**config.mk**
```make
export PLATFORM = ihp-sg13g2
export DESIGN_NAME = ibr128_host_seq
export DESIGN_NICKNAME = d
export VERILOG_FILES = /design/src/rtl/ibr128_pkg.sv /design/src/rtl/ibr128_host_seq.sv
export SDC_FILE = /design/constraint.sdc
export NUM_CORES = 1
export LEC_CHECK = 0
export BUFFER_PORTS_ARGS = -buffer_cell sg13g2_buf_2
export CAP_MARGIN = 5
export CORE_UTILIZATION = 59
export CTS_CLUSTER_DIAMETER = 80
export DETAILED_ROUTE_END_ITERATION = 6
export PLACE_DENSITY = 0.89
export SETUP_SLACK_MARGIN = 0.15
export SLEW_MARGIN = 0
export SYNTH_ARGS = -nofsm -noshare
export SYNTH_HDL_FRONTEND = slang
export SYNTH_SLANG_ARGS = --single-unit
```
**constraint.sdc**
```tcl
create_clock -name Clk -period 3 [get_ports Clk]
set_input_delay 0.3 -clock Clk [delete_from_list [all_inputs] [get_ports Clk]]
set_output_delay 0.3 -clock Clk [all_outputs]
set_load 0.03 [all_outputs]
```
**src/rtl/ibr128_pkg.sv**
```systemverilog
// Shared IBR128 CSR map, CTRL bit layout and host sequencer state encoding.
// Latency: n/a (declarations only).
// Backpressure: n/a.
package ibr128_pkg;

  // CSR word addresses (lower address always carries the lower 32 bits)
  localparam logic [4:0] ADDR_CTRL   = 5'h00;
  localparam logic [4:0] ADDR_STATUS = 5'h01;
  localparam logic [4:0] ADDR_KEY0   = 5'h02;
  localparam logic [4:0] ADDR_KEY1   = 5'h04;
  localparam logic [4:0] ADDR_PT     = 5'h06;
  localparam logic [4:0] ADDR_IV     = 5'h0A;
  localparam logic [4:0] ADDR_CT     = 5'h0E;

  // CTRL register bit positions
  localparam int CTRL_EN     = 0;
  localparam int CTRL_SA     = 1;
  localparam int CTRL_ENC    = 2;
  localparam int CTRL_SOM_LO = 3;
  localparam int CTRL_FB     = 5;

  // Key0, key1, plaintext and IV form one contiguous 12-word block from 0x02
  localparam int         N_DATA_WORDS  = 12;
  localparam logic [3:0] LAST_DATA_IDX = 4'd11;
  localparam logic [1:0] LAST_CT_IDX   = 2'd3;

  typedef enum logic [3:0] {
    S_IDLE,
    S_WR_DATA,
    S_WR_EN,
    S_POLL_RQ,
    S_POLL_CK,
    S_RD_RQ,
    S_RD_CK,
    S_WR_CLR,
    S_DONE
  } state_e;

  // CTRL word: job cfg {FB, SOM[1:0], Encrypt, SA} sits directly above Enable
  function automatic logic [31:0] ctrl_word(input logic [4:0] cfg, input logic en);
    logic [31:0] w;
    w = '0;
    w[CTRL_FB:CTRL_SA] = cfg;
    w[CTRL_EN]         = en;
    return w;
  endfunction

endpackage

```
**src/rtl/ibr128_host_seq.sv**
```systemverilog
// CSR-master sequencer: programs one IBR128 job, polls STATUS, reads back ciphertext.
// Latency: accept->res_valid 25 cycles best case, +2 per extra poll; timeout at 15+2*POLL_MAX.
// Backpressure: job_ready only in IDLE; result held in DONE until res_ready, bus idle meanwhile.
module ibr128_host_seq
  import ibr128_pkg::*;
#(
  parameter int unsigned POLL_MAX = 1024
) (
  input  logic         Clk,
  input  logic         RstN,
  input  logic         job_valid,
  output logic         job_ready,
  input  logic [4:0]   job_cfg,
  input  logic [127:0] job_key,
  input  logic [127:0] job_iv,
  input  logic [127:0] job_text,
  output logic         res_valid,
  input  logic         res_ready,
  output logic [127:0] res_data,
  output logic         res_timeout,
  output logic         CS,
  output logic         Write,
  output logic         Read,
  output logic [4:0]   Addr,
  output logic [31:0]  WData,
  input  logic [31:0]  RData
);

  localparam int POLL_W = $clog2(POLL_MAX + 1);
  localparam logic [POLL_W-1:0] POLL_LIMIT = POLL_W'(POLL_MAX);

  // sequencing state
  state_e              state_q, state_d;
  logic [3:0]          idx_q, idx_d;
  logic [1:0]          word_q, word_d;
  logic [POLL_W-1:0]   poll_cnt_q, poll_cnt_d;

  // captured job
  logic [4:0]          cfg_q, cfg_d;
  logic [383:0]        data_q, data_d;

  // result side
  logic [127:0]        res_data_q, res_data_d;
  logic                res_timeout_q, res_timeout_d;
  logic                res_valid_q, res_valid_d;
  logic                job_ready_q, job_ready_d;

  // registered CSR bus
  logic                cs_q, cs_d;
  logic                wr_q, wr_d;
  logic                rd_q, rd_d;
  logic [4:0]          addr_q, addr_d;
  logic [31:0]         wdata_q, wdata_d;

  // Next-state, counters, job capture and read-back capture
  always_comb begin
    state_d       = state_q;
    idx_d         = idx_q;
    word_d        = word_q;
    poll_cnt_d    = poll_cnt_q;
    cfg_d         = cfg_q;
    data_d        = data_q;
    res_data_d    = res_data_q;
    res_timeout_d = res_timeout_q;

    unique case (state_q)
      S_IDLE: begin
        if (job_valid && job_ready_q) begin
          cfg_d         = job_cfg;
          // word i of this bus is written to address 0x02+i
          data_d        = {job_iv, job_text, job_key};
          idx_d         = '0;
          word_d        = '0;
          poll_cnt_d    = '0;
          res_data_d    = '0;
          res_timeout_d = 1'b0;
          state_d       = S_WR_DATA;
        end
      end

      S_WR_DATA: begin
        if (idx_q == LAST_DATA_IDX) begin
          state_d = S_WR_EN;
        end else begin
          idx_d = idx_q + 4'd1;
        end
      end

      S_WR_EN: begin
        poll_cnt_d = poll_cnt_q + POLL_W'(1);
        state_d    = S_POLL_RQ;
      end

      S_POLL_RQ: begin
        state_d = S_POLL_CK;
      end

      S_POLL_CK: begin
        // RData carries the STATUS word issued in the previous cycle
        if (RData[0]) begin
          word_d  = '0;
          state_d = S_RD_RQ;
        end else if (poll_cnt_q < POLL_LIMIT) begin
          poll_cnt_d = poll_cnt_q + POLL_W'(1);
          state_d    = S_POLL_RQ;
        end else begin
          res_timeout_d = 1'b1;
          state_d       = S_WR_CLR;
        end
      end

      S_RD_RQ: begin
        state_d = S_RD_CK;
      end

      S_RD_CK: begin
        res_data_d[{word_q, 5'b0} +: 32] = RData;
        if (word_q == LAST_CT_IDX) begin
          state_d = S_WR_CLR;
        end else begin
          word_d  = word_q + 2'd1;
          state_d = S_RD_RQ;
        end
      end

      S_WR_CLR: begin
        state_d = S_DONE;
      end

      S_DONE: begin
        if (res_ready) begin
          state_d = S_IDLE;
        end
      end

      default: begin
        state_d = S_IDLE;
      end
    endcase
  end

  // Bus and handshake outputs decoded from the next state so they leave a flop
  always_comb begin
    cs_d        = 1'b0;
    wr_d        = 1'b0;
    rd_d        = 1'b0;
    addr_d      = '0;
    wdata_d     = '0;
    res_valid_d = (state_d == S_DONE);
    job_ready_d = (state_d == S_IDLE);

    unique case (state_d)
      S_WR_DATA: begin
        cs_d    = 1'b1;
        wr_d    = 1'b1;
        addr_d  = ADDR_KEY0 + {1'b0, idx_d};
        wdata_d = data_d[{idx_d, 5'b0} +: 32];
      end
      S_WR_EN: begin
        cs_d    = 1'b1;
        wr_d    = 1'b1;
        addr_d  = ADDR_CTRL;
        wdata_d = ctrl_word(cfg_d, 1'b1);
      end
      S_POLL_RQ: begin
        cs_d   = 1'b1;
        rd_d   = 1'b1;
        addr_d = ADDR_STATUS;
      end
      S_RD_RQ: begin
        cs_d   = 1'b1;
        rd_d   = 1'b1;
        addr_d = ADDR_CT + {3'b0, word_d};
      end
      S_WR_CLR: begin
        // clear Enable but keep the mode bits, on both success and timeout
        cs_d    = 1'b1;
        wr_d    = 1'b1;
        addr_d  = ADDR_CTRL;
        wdata_d = ctrl_word(cfg_d, 1'b0);
      end
      default: begin
      end
    endcase
  end

  // State and output registers; reset drops every strobe immediately
  always_ff @(posedge Clk or negedge RstN) begin
    if (!RstN) begin
      state_q       <= S_IDLE;
      idx_q         <= '0;
      word_q        <= '0;
      poll_cnt_q    <= '0;
      cfg_q         <= '0;
      data_q        <= '0;
      res_data_q    <= '0;
      res_timeout_q <= 1'b0;
      res_valid_q   <= 1'b0;
      job_ready_q   <= 1'b0;
      cs_q          <= 1'b0;
      wr_q          <= 1'b0;
      rd_q          <= 1'b0;
      addr_q        <= '0;
      wdata_q       <= '0;
    end else begin
      state_q       <= state_d;
      idx_q         <= idx_d;
      word_q        <= word_d;
      poll_cnt_q    <= poll_cnt_d;
      cfg_q         <= cfg_d;
      data_q        <= data_d;
      res_data_q    <= res_data_d;
      res_timeout_q <= res_timeout_d;
      res_valid_q   <= res_valid_d;
      job_ready_q   <= job_ready_d;
      cs_q          <= cs_d;
      wr_q          <= wr_d;
      rd_q          <= rd_d;
      addr_q        <= addr_d;
      wdata_q       <= wdata_d;
    end
  end

  assign job_ready   = job_ready_q;
  assign res_valid   = res_valid_q;
  assign res_data    = res_data_q;
  assign res_timeout = res_timeout_q;
  assign CS          = cs_q;
  assign Write       = wr_q;
  assign Read        = rd_q;
  assign Addr        = addr_q;
  assign WData       = wdata_q;

endmodule

```
==> results.json, run 1 <==
{
  "status": "complete, but fails checks",
  "violations": "max-fanout violations",
  "drive_above_1_share_pct": 27.9,
  "stdcell_area_um2": 56100,
  "n_fill_cell": 2747,
  "grt_pass1_wl_mm": 165,
  "worstMarginPinSlew_ns": 0.474,
  "p_leak_nw": 1870,
  "viasPerCell": 7.10,
  "grt_use_metal3_pct": 23.5,
  "synth_comb_area_leader": "multiplexers",
  "ys_ff_latch": 580,
  "clock_sinks": 580,
  "drv_fanout": 1,
  "wire_per_inst_um": 43.9,
  "grt_pass1_vias": 19525,
  "crit_type": "reg -> reg",
  "drt_iter0_drc": 1323,
  "clk_pin_slew_ns": 0.02,
  "crit_slowest_cell": "nand2_1",
  "drt_pre_antenna_iters": 5,
  "worst_slack_ns": 0.537,
  "synth_mux_area_share_pct": 23.2,
  "antenna_cells": 0,
  "metal4_usage_pct": 0.830,
  "max-vdd-ir-drop_mv": 8.25,
  "yosysMostFrequentCell": "dfrbpq_1",
  "die_w_um": 315,
  "core_um2": 77100,
  "period_needed_ns": 2.46,
  "dr_total_vias": 18548,
  "io-pin-count": 596,
  "rows": 73,
  "syn-instance-count": 1783,
  "synth_nets": 2208,
  "drc_errors": 0,
  "dieHeight_um": 315,
  "grt-busiest-layer": "Metal2",
  "grt_util_metal2_pct": 35.6,
  "cp-end-kind": "flip-flop",
  "nNetsFinal": 3030,
  "yosys_warnings": 1,
  "taps": 0,
  "start_util_pct": 59.9,
  "gr-total-overflow": 0,
  "gp_congestion": 0.637,
  "finalMaxSlewViolations": 0,
  "synth_simple_gate_area_share_pct": 5.55,
  "fin_crit_sh_pct": 82.1,
  "crit_chain": "buf_1 > nor3_1 > nand2_1 > buf_4 > buf_1 > buf_2 > buf_1 > mux2_1 > mux4_1 > a22oi_1 > nand2_1",
  "slew-limit-headroom_pct": 81.1,
  "grt_max_degree": 17,
  "setup_viol": 0,
  "antenna_found_initial": 0,
  "crit_required_ns": 3.19,
  "cts_tree": "built",
  "track_usage_pct": 14.7,
  "ctsRootBufferMaster": "buf_16",
  "wl_mm": 115,
  "final.setup.tns_ns": 0,
  "critPathArrivalTime_ns": 2.65,
  "multi_input_area_um2": 15400,
  "place_area_um2": 51600,
  "cp_max_fo": 8,
  "post-place-cells": 2512,
  "rsz0062_at_grt": "no",
  "cts_max_level": 4,
  "maxCapViolCount": 0,
  "synth.distinct_cells": 38,
  "postCtsSetupBuffers": 0,
  "synth_top_area_share_pct": 61.5,
  "area_growth_pct": 21.4,
  "portBuffers": 595,
  "pre_cts_ws_ns": 0.607,
  "ctsHoldBuffers": 0,
  "final_core_util_pct": 72.7,
  "synth_area_um2": 46200,
  "skew_ns": 0.00893,
  "stdcell_count": 2613,
  "rrSetupSlack_ns": 0.54,
  "synth_seq_area_share_pct": 61.5,
  "synth_compound_area_share_pct": 4.53,
  "clockBufferDepth": 3,
  "yosys-top-cells-count": "dfrbpq_1 (580), mux2_1 (389), o21ai_1 (159), nand2_1 (137), nand3_1 (105)",
  "synth_area_leaders": "dfrbpq_1 (62%), mux2_1 (15%), mux4_1 (7.9%)",
  "register_area_um2": 28400,
  "synth_top_flop_cell": "dfrbpq_1",
  "powerDensity_nw_per_um2": 573,
  "avgSynthCellArea_um2": 25.9,
  "total_power_mw": 32.1,
  "cts-buffers-inserted": 91,
  "ant_nets": 0,
  "holdWs_ns": 0.151,
  "yosys.area.top_type": "dfrbpq_1",
  "hold_viol": 0,
  "startpoint_type": "flip-flop",
  "fmax_ghz": 0.406,
  "clock_latency_ns": 0.32,
  "die_area_um2": 99100,
  "critPathMaxStageDelay_ns": 0.40,
  "synthXorXnorAreaFrac_pct": 0.0943,
  "hpwl_mm": 87.3,
  "post_cts_resized": 0,
  "cp_common_cell": "buf_1",
  "hold_path.class": "in -> reg"
}
==> cell families (layout without fill, tap and decap cells) <==
group,count (synthesis),after routing
multiplexers,485,485
flip-flops,580,580
AO/OA/AOI/OAI,219,219
AND/OR/NAND/NOR,305,305
buffers and inverters,191,1021
XOR/XNOR,3,3
==> worst max-delay path: cells and delay by family (launching register included) <==
kind | cells | cell delay, ns
AO/OA/AOI/OAI | 1 | 0.11
buffers and inverters | 5 | 0.93
flip-flops | 1 | 0.20
multiplexers | 2 | 0.38
AND/OR/NAND/NOR | 3 | 0.72
==> power by group <==
part | switching (mW) | internal (mW)
registers | 0.797 | 15.0
logic | 4.47 | 4.75
clock network | 2.37 | 4.77
==> final timing paths <==
path,from,endpoint,cells past startpoint
setup / recovery,state_q[1],WData[23],11
hold / removal,RData[7],res_data[7],3
setup reg to reg,state_q[1],WData[23],11
hold reg to reg,res_data[66],res_data[66],2
max in group asynchronous,RstN,data_q[191],6
min in group asynchronous,RstN,data_q[258],1
==> final cells by class <==
class / instances / area share (%)
clock buffers: 99 / 7.97
clock inverters: 2 / 0.0227
repair buffers: 877 / 13.4
inverters: 43 / 0.421
multi-input cells: 1012 / 27.5
flip-flops and latches: 580 / 50.7
==> layer usage <==
metal   routed length, µm  vias to the layer above
Metal1                  -                     8634
Metal2              57200                     9207
Metal3              51800                      691
Metal4               5720                       16
Metal5                 99                        -
==> state kept, by name (all words and copies together) (netlist names) <==
register	flops
data_q	384
res_data	128
WData	32
poll_cnt_q	11
Addr	5
cfg_q	5
idx_q	4
state_q	3
word_q	2
CS	1
Read	1
Write	1
job_ready	1
res_timeout	1
res_valid	1
==> cell usage in the layout (no fill, tap or decap), types with 2 or more instances in the layout <==
cell and instances:
mux2_1 389, a21o_1 7, buf_16 98, nor2_1 15
dfrbpq_1 580, o21ai_1 159, a22oi_1 40, a21oi_2 2
nor3_1 6, nand4_1 2, nor2b_1 3, buf_1 261
buf_8 2, and2_1 6, mux4_1 96, buf_4 2
a21oi_1 11, inv_1 43, inv_2 2, nand2b_1 13
nand3_1 105, nor4_1 3, xor2_1 2, or2_2 3
nand2_1 137, buf_2 613, nor3_2 2
(Power assumes the default switching activity.)
==> run 2, diff against run 1 <==
--- a/config.mk
+++ b/config.mk
@@ -5,12 +5,13 @@
 export SDC_FILE = /design/constraint.sdc
 export NUM_CORES = 1
 export LEC_CHECK = 0
+export ABC_AREA = 1
 export BUFFER_PORTS_ARGS = -buffer_cell sg13g2_buf_2
 export CAP_MARGIN = 5
-export CORE_UTILIZATION = 59
+export CORE_UTILIZATION = 56
 export CTS_CLUSTER_DIAMETER = 80
 export DETAILED_ROUTE_END_ITERATION = 6
-export PLACE_DENSITY = 0.89
+export PLACE_DENSITY = 0.84
 export SETUP_SLACK_MARGIN = 0.15
 export SLEW_MARGIN = 0
 export SYNTH_ARGS = -nofsm -noshare
==> constraint.sdc (replaced) <==
create_clock -name Clk -period 2.6 [get_ports Clk]
set_input_delay 0.26 -clock Clk [delete_from_list [all_inputs] [get_ports Clk]]
set_output_delay 0.26 -clock Clk [all_outputs]
set_load 0.03 [all_outputs]
==> results.json, run 2 <==
{
  "rows": 79,
  "die_area_um2": 113000,
  "nNetsFinal": 4428,
  "routed-wl-metal4_mm": 8.74,
  "fin_crit_sh_pct": 87.6,
  "seq_power_share_pct": 45.2,
  "rsz0062_at_grt": "no",
  "synth_top_area_share_pct": 56.2,
  "crit_required_ns": 2.80,
  "stdcell_area_um2": 60700,
  "core_um2": 89600,
  "wire_per_inst_um": 32.2,
  "yosys_warnings": 1,
  "p_leak_nw": 2300,
  "grt_pass1_wl_mm": 187,
  "portBuffers": 595,
  "largest_reg_flops": 384,
  "p_int_mw": 26.9,
  "stdcell_count": 4010,
  "die_w_um": 336,
  "top_layer": "Metal5",
  "gp_congestion": 0.620,
  "syn-instance-count": 3099,
  "viasPerCell": 6.19,
  "dieHeight_um": 336,
  "ys_ff_latch": 580,
  "mostFrequentLayoutCell": "buf_2",
  "drt_iter0_drc": 1871,
  "ant_nets": 0,
  "taps": 0,
  "place_area_um2": 56300,
  "max_flop_register": "data_q",
  "slew-limit-headroom_pct": 81.8,
  "clock_latency_ns": 0.34,
  "synth_area_um2": 50600,
  "startpoint_type": "flip-flop",
  "antenna_cells": 0,
  "finalMaxSlewViolations": 0,
  "hold_path.class": "in -> reg",
  "grt_max_degree": 17,
  "yosys.area.top_type": "dfrbpq_1",
  "critPathArrivalTime_ns": 2.48,
  "grt_pass1_vias": 24354,
  "cts-buffers-inserted": 90,
  "clock_sinks": 580,
  "drt_pre_antenna_iters": 5,
  "start_util_pct": 56.5,
  "period_needed_ns": 2.28,
  "drc_errors": 0,
  "skew_ns": 0.0217,
  "drv_fanout": 1,
  "worstMarginPinSlew_ns": 0.456,
  "wl_metal2_mm": 62.7,
  "gr-total-overflow": 0,
  "synth_nets": 3524,
  "area_growth_pct": 20.1,
  "cp-end-kind": "flip-flop",
  "cts_max_level": 4,
  "hold_viol": 0,
  "final.setup.tns_ns": 0,
  "antenna_found_initial": 0,
  "p_comb_share_pct": 33.9,
  "violations": "max-fanout violations",
  "layout_common_cells": "buf_2 (632), o21ai_1 (622), dfrbpq_1 (580)",
  "avgSynthCellArea_um2": 16.3,
  "max-vdd-ir-drop_mv": 18.2,
  "cp_max_fo": 8,
  "yosysMostFrequentCell": "o21ai_1",
  "final_core_util_pct": 67.8,
  "wl_metal3_mm": 57.4,
  "drive_above_1_share_pct": 19.8,
  "maxCapViolCount": 0,
  "wl_mm": 129,
  "clk_pin_slew_ns": 0.02,
  "track_usage_pct": 14.6,
  "power_frac_clock_pct": 20.9,
  "synth.distinct_cells": 33,
  "status": "complete, but fails checks",
  "synth_top_flop_cell": "dfrbpq_1",
  "clockBufferDepth": 3,
  "setup_viol": 0,
  "powerDensity_nw_per_um2": 640,
  "yosys-top-cells-count": "o21ai_1 (622), dfrbpq_1 (580), inv_1 (513), nand2b_1 (386), nand3_1 (247)",
  "io-pin-count": 596,
  "p_sw_share_pct": 30.8,
  "synth_area_leaders": "dfrbpq_1 (56%), o21ai_1 (11%), nand2b_1 (6.9%)",
  "synth_seq_area_share_pct": 56.2,
  "dr_total_vias": 24806,
  "fmax_ghz": 0.439,
  "ctsRootBufferMaster": "buf_16",
  "post-place-cells": 3907,
  "p_switching_mw": 12.0,
  "ctsHoldBuffers": 0,
  "cts_tree": "built",
  "hpwl_mm": 104,
  "crit_type": "reg -> reg"
}
==> run 2: cell types whose count changed after synthesis, moves of 26 or more <==
cell | previous run | this run
o21ai_1 | 159 | 622
mux4_1 | 96 | 0
nand2_1 | 137 | 202
buf_2 | 24 | 90
a21o_1 | 7 | 33
mux2_1 | 389 | 23
a21oi_1 | 11 | 184
nand3_1 | 105 | 247
inv_1 | 42 | 513
nand2b_1 | 13 | 386
a22oi_1 | 40 | 1
==> run 2: area by class of cell <==
| cell class | instances | area [µm²] |
|---|---|---|
| Fill cell | 4081 | 28800 |
| Sequential cell | 580 | 28400 |
| Multi-Input combinational cell | 1777 | 16200 |
| Timing Repair Buffer | 1032 | 8800 |
| Clock buffer | 98 | 4420 |
| Inverter | 522 | 2880 |
| Clock inverter | 1 | 5.44 |
==> run 2: power by group through the flow <==
stage / clock (mW) / combinational [mW] / sequential [mW]
6_report: 8.14 / 13.2 / 17.6
5_1_grt: 8.46 / 14.5 / 17.8
4_1_cts: 8.14 / 13.0 / 17.6
3_5_place_dp: 0 / 12.8 / 17.6
3_3_place_gp: 0 / 12.4 / 17.6
2_1_floorplan: 0 / 9.28 / 17.8
==> run 2: critical path, cell delays in order (launching register included) <==
cell and delay, ns:
dfrbpq_1 0.23, nor2_2 0.12, nand3_1 0.19, nand2_2 0.12
nand2_2 0.12, nand2_2 0.07, buf_8 0.09, buf_1 0.12
inv_8 0.05, buf_1 0.17, buf_1 0.19, buf_1 0.17
o21ai_1 0.19, nand3_1 0.12, nand3_1 0.09, a21oi_1 0.08
==> run 2: repair_timing <==
item	4_1_cts	5_1_grt
setup buffers	0	4
endpoints found under the setup margin	0	10
resized for setup	0	3
==> run 2: through the flow <==
stage	setup WS, ns	hold slack (ns)	power (mW)
floorplan	1.05	0.277	27.1
global placement	0.423	0.277	30.0
detailed placement	0.309	0.281	30.4
CTS	0.276	0.0478	38.7
global route	0.159	0.0436	40.8
finish	0.321	0.126	38.9
==> run 2: worst paths after layout <==
kind | slack (ns) | startpoint | to | cells after the start
max | 0.32 | state_q[0] | WData[16] | 15
min | 0.13 | RData[18] | res_data[50] | 3
max reg2reg | 0.32 | state_q[0] | WData[16] | 15
min reg2reg | 0.29 | res_data[105] | res_data[105] | 2
max in group asynchronous | 1.36 | RstN | data_q[193] | 5
min in group asynchronous | 0.46 | RstN | data_q[264] | 2
==> run 2: routing by layer <==
metal,up-vias,global-route usage (%)
Metal3,1012,23.2
Metal5,-,0
Metal2,11583,35.5
Metal1,12184,-
Metal4,27,0.847
==> run 2: cells by family (layout without fill, tap and decap cells) <==
kind of cell	count (synthesis)	count (layout)	synth area share (%)
AO/OA/AOI/OAI	847	847	15.5
XOR/XNOR	3	3	0.0861
buffers and inverters	742	1653	11.8
flip-flops	580	580	56.2
multiplexers	26	26	0.943
AND/OR/NAND/NOR	901	901	15.5
==> run 3, diff against run 2 <==
--- a/config.mk
+++ b/config.mk
@@ -5,10 +5,10 @@
 export SDC_FILE = /design/constraint.sdc
 export NUM_CORES = 1
 export LEC_CHECK = 0
-export ABC_AREA = 1
+export ABC_AREA = 0
 export BUFFER_PORTS_ARGS = -buffer_cell sg13g2_buf_2
 export CAP_MARGIN = 5
-export CORE_UTILIZATION = 56
+export CORE_UTILIZATION = 55
 export CTS_CLUSTER_DIAMETER = 80
 export DETAILED_ROUTE_END_ITERATION = 6
 export PLACE_DENSITY = 0.84
==> results.json, run 3 (synthesis results as in run 1) <==
{
  "cp-startpoint": "state_q[1]",
  "clk_pin_slew_ns": 0.02,
  "mostFrequentLayoutCell": "buf_2",
  "powerDensity_nw_per_um2": 658,
  "critPathArrivalTime_ns": 2.47,
  "post_cts_resized": 0,
  "hpwl_mm": 88.5,
  "cts-buffers-inserted": 91,
  "worstMarginPinSlew_ns": 0.478,
  "whs_path_depth": 3,
  "final_core_util_pct": 67.6,
  "status": "complete, but fails checks",
  "drt_iter0_drc": 1199,
  "setup_viol": 0,
  "dieHeight_um": 325,
  "stdcell_area_um2": 56200,
  "grt_pass1_vias": 19348,
  "cp_max_fo": 8,
  "grt_max_degree": 17,
  "cts_max_level": 4,
  "hold_path.class": "in -> reg",
  "min_to": "res_data[1]",
  "postCtsSetupBuffers": 0,
  "routed-wl-metal4_mm": 4.43,
  "io-pin-count": 596,
  "drc_errors": 0,
  "core_um2": 83200,
  "n_fill_cell": 3333,
  "clockBufferDepth": 3,
  "min-delay-start": "RData[1]",
  "holdWs_ns": 0.105,
  "nNetsFinal": 3047,
  "start_util_pct": 55.6,
  "hold_viol": 0,
  "r2r-end": "WData[24]",
  "total_power_mw": 37.0,
  "ant_nets": 0,
  "r2r_start": "state_q[1]",
  "finalMaxSlewViolations": 0,
  "clock_latency_ns": 0.32,
  "pre_cts_ws_ns": 0.371,
  "post-place-cells": 2529,
  "track_usage_pct": 13.6,
  "p_leak_nw": 2220,
  "largest_reg_flops": 384,
  "clock_sinks": 580,
  "gr-total-overflow": 0,
  "worst_slack_ns": 0.328,
  "maxCapViolCount": 0,
  "rsz0062_at_grt": "no",
  "area_growth_pct": 21.7,
  "cp-end-kind": "flip-flop",
  "wire_per_inst_um": 43.0,
  "place_area_um2": 51700,
  "stdcell_count": 2631,
  "wl_metal2_mm": 55.8,
  "grt_pass1_wl_mm": 163,
  "die_w_um": 325,
  "fmax_ghz": 0.440,
  "drive_above_1_share_pct": 28.3,
  "violations": "max-fanout violations",
  "rows": 76,
  "taps": 0,
  "startpoint_type": "flip-flop",
  "rrSetupSlack_ns": 0.33,
  "slew-limit-headroom_pct": 80.9,
  "drv_fanout": 1,
  "layout_common_cells": "buf_2 (627), dfrbpq_1 (580), mux2_1 (389)",
  "fin_crit_sh_pct": 87.4,
  "gp_congestion": 0.646,
  "crit_required_ns": 2.80,
  "max-vdd-ir-drop_mv": 13.7,
  "wl_mm": 113,
  "rr_worst_depth": 9,
  "portBuffers": 595,
  "dr_total_vias": 18184,
  "skew_ns": 0.00761,
  "antenna_found_initial": 0,
  "ctsHoldBuffers": 0,
  "drt_pre_antenna_iters": 5,
  "crit_type": "reg -> reg",
  "cts_tree": "built",
  "final.setup.tns_ns": 0,
  "antenna_cells": 0,
  "period_needed_ns": 2.27,
  "wl_metal3_mm": 53.0,
  "viasPerCell": 6.91,
  "ctsRootBufferMaster": "buf_16",
  "max_flop_register": "data_q",
  "die_area_um2": 106000
}
## run 3: worst max path at each step
stage	end	slack, ns	cells past startpoint
6_report	WData[24]	0.33	9
5_1_grt	WData[24]	0.18	9
4_1_cts	WData[24]	0.33	9
3_5_place_dp	WData[11]	0.37	10
3_3_place_gp	WData[30]	0.43	9
2_1_floorplan	WData[21]	0.98	11
## run 3: final cells by class
cell class | instances | area [µm²] | share of cell area [%]
Sequential cell | 580 | 28400 | 50.5
Clock inverter | 4 | 25.4 | 0.0452
Multi-Input combinational cell | 1012 | 15400 | 27.4
Inverter | 43 | 236 | 0.420
Timing Repair Buffer | 894 | 7670 | 13.6
Clock buffer | 98 | 4450 | 7.91
## run 3: power breakdown
part / switching (mW) / internal [mW] / total, mW
combinational: 5.15 / 5.51 / 10.7
clock: 2.69 / 5.47 / 8.17
sequential: 0.896 / 17.3 / 18.2
## run 3: per-layer routing
layer	part of all wire, %	GRT usage (%)	vias to the layer above
Metal5	0.0097	0	-
Metal4	3.9	0.445	4
Metal3	47	22.6	549
Metal2	49	32.3	8977
Metal1	-	-	8654
## run 3: worst max-delay path: stages, from the launching register on
cell and delay [ns]:
dfrbpq_1 0.22, buf_1 0.13, nand2b_2 0.14, nor3_2 0.18, a21o_1 0.16, a21o_1 0.28, buf_1 0.45, mux4_1 0.39
a22oi_1 0.12, nand2_1 0.07
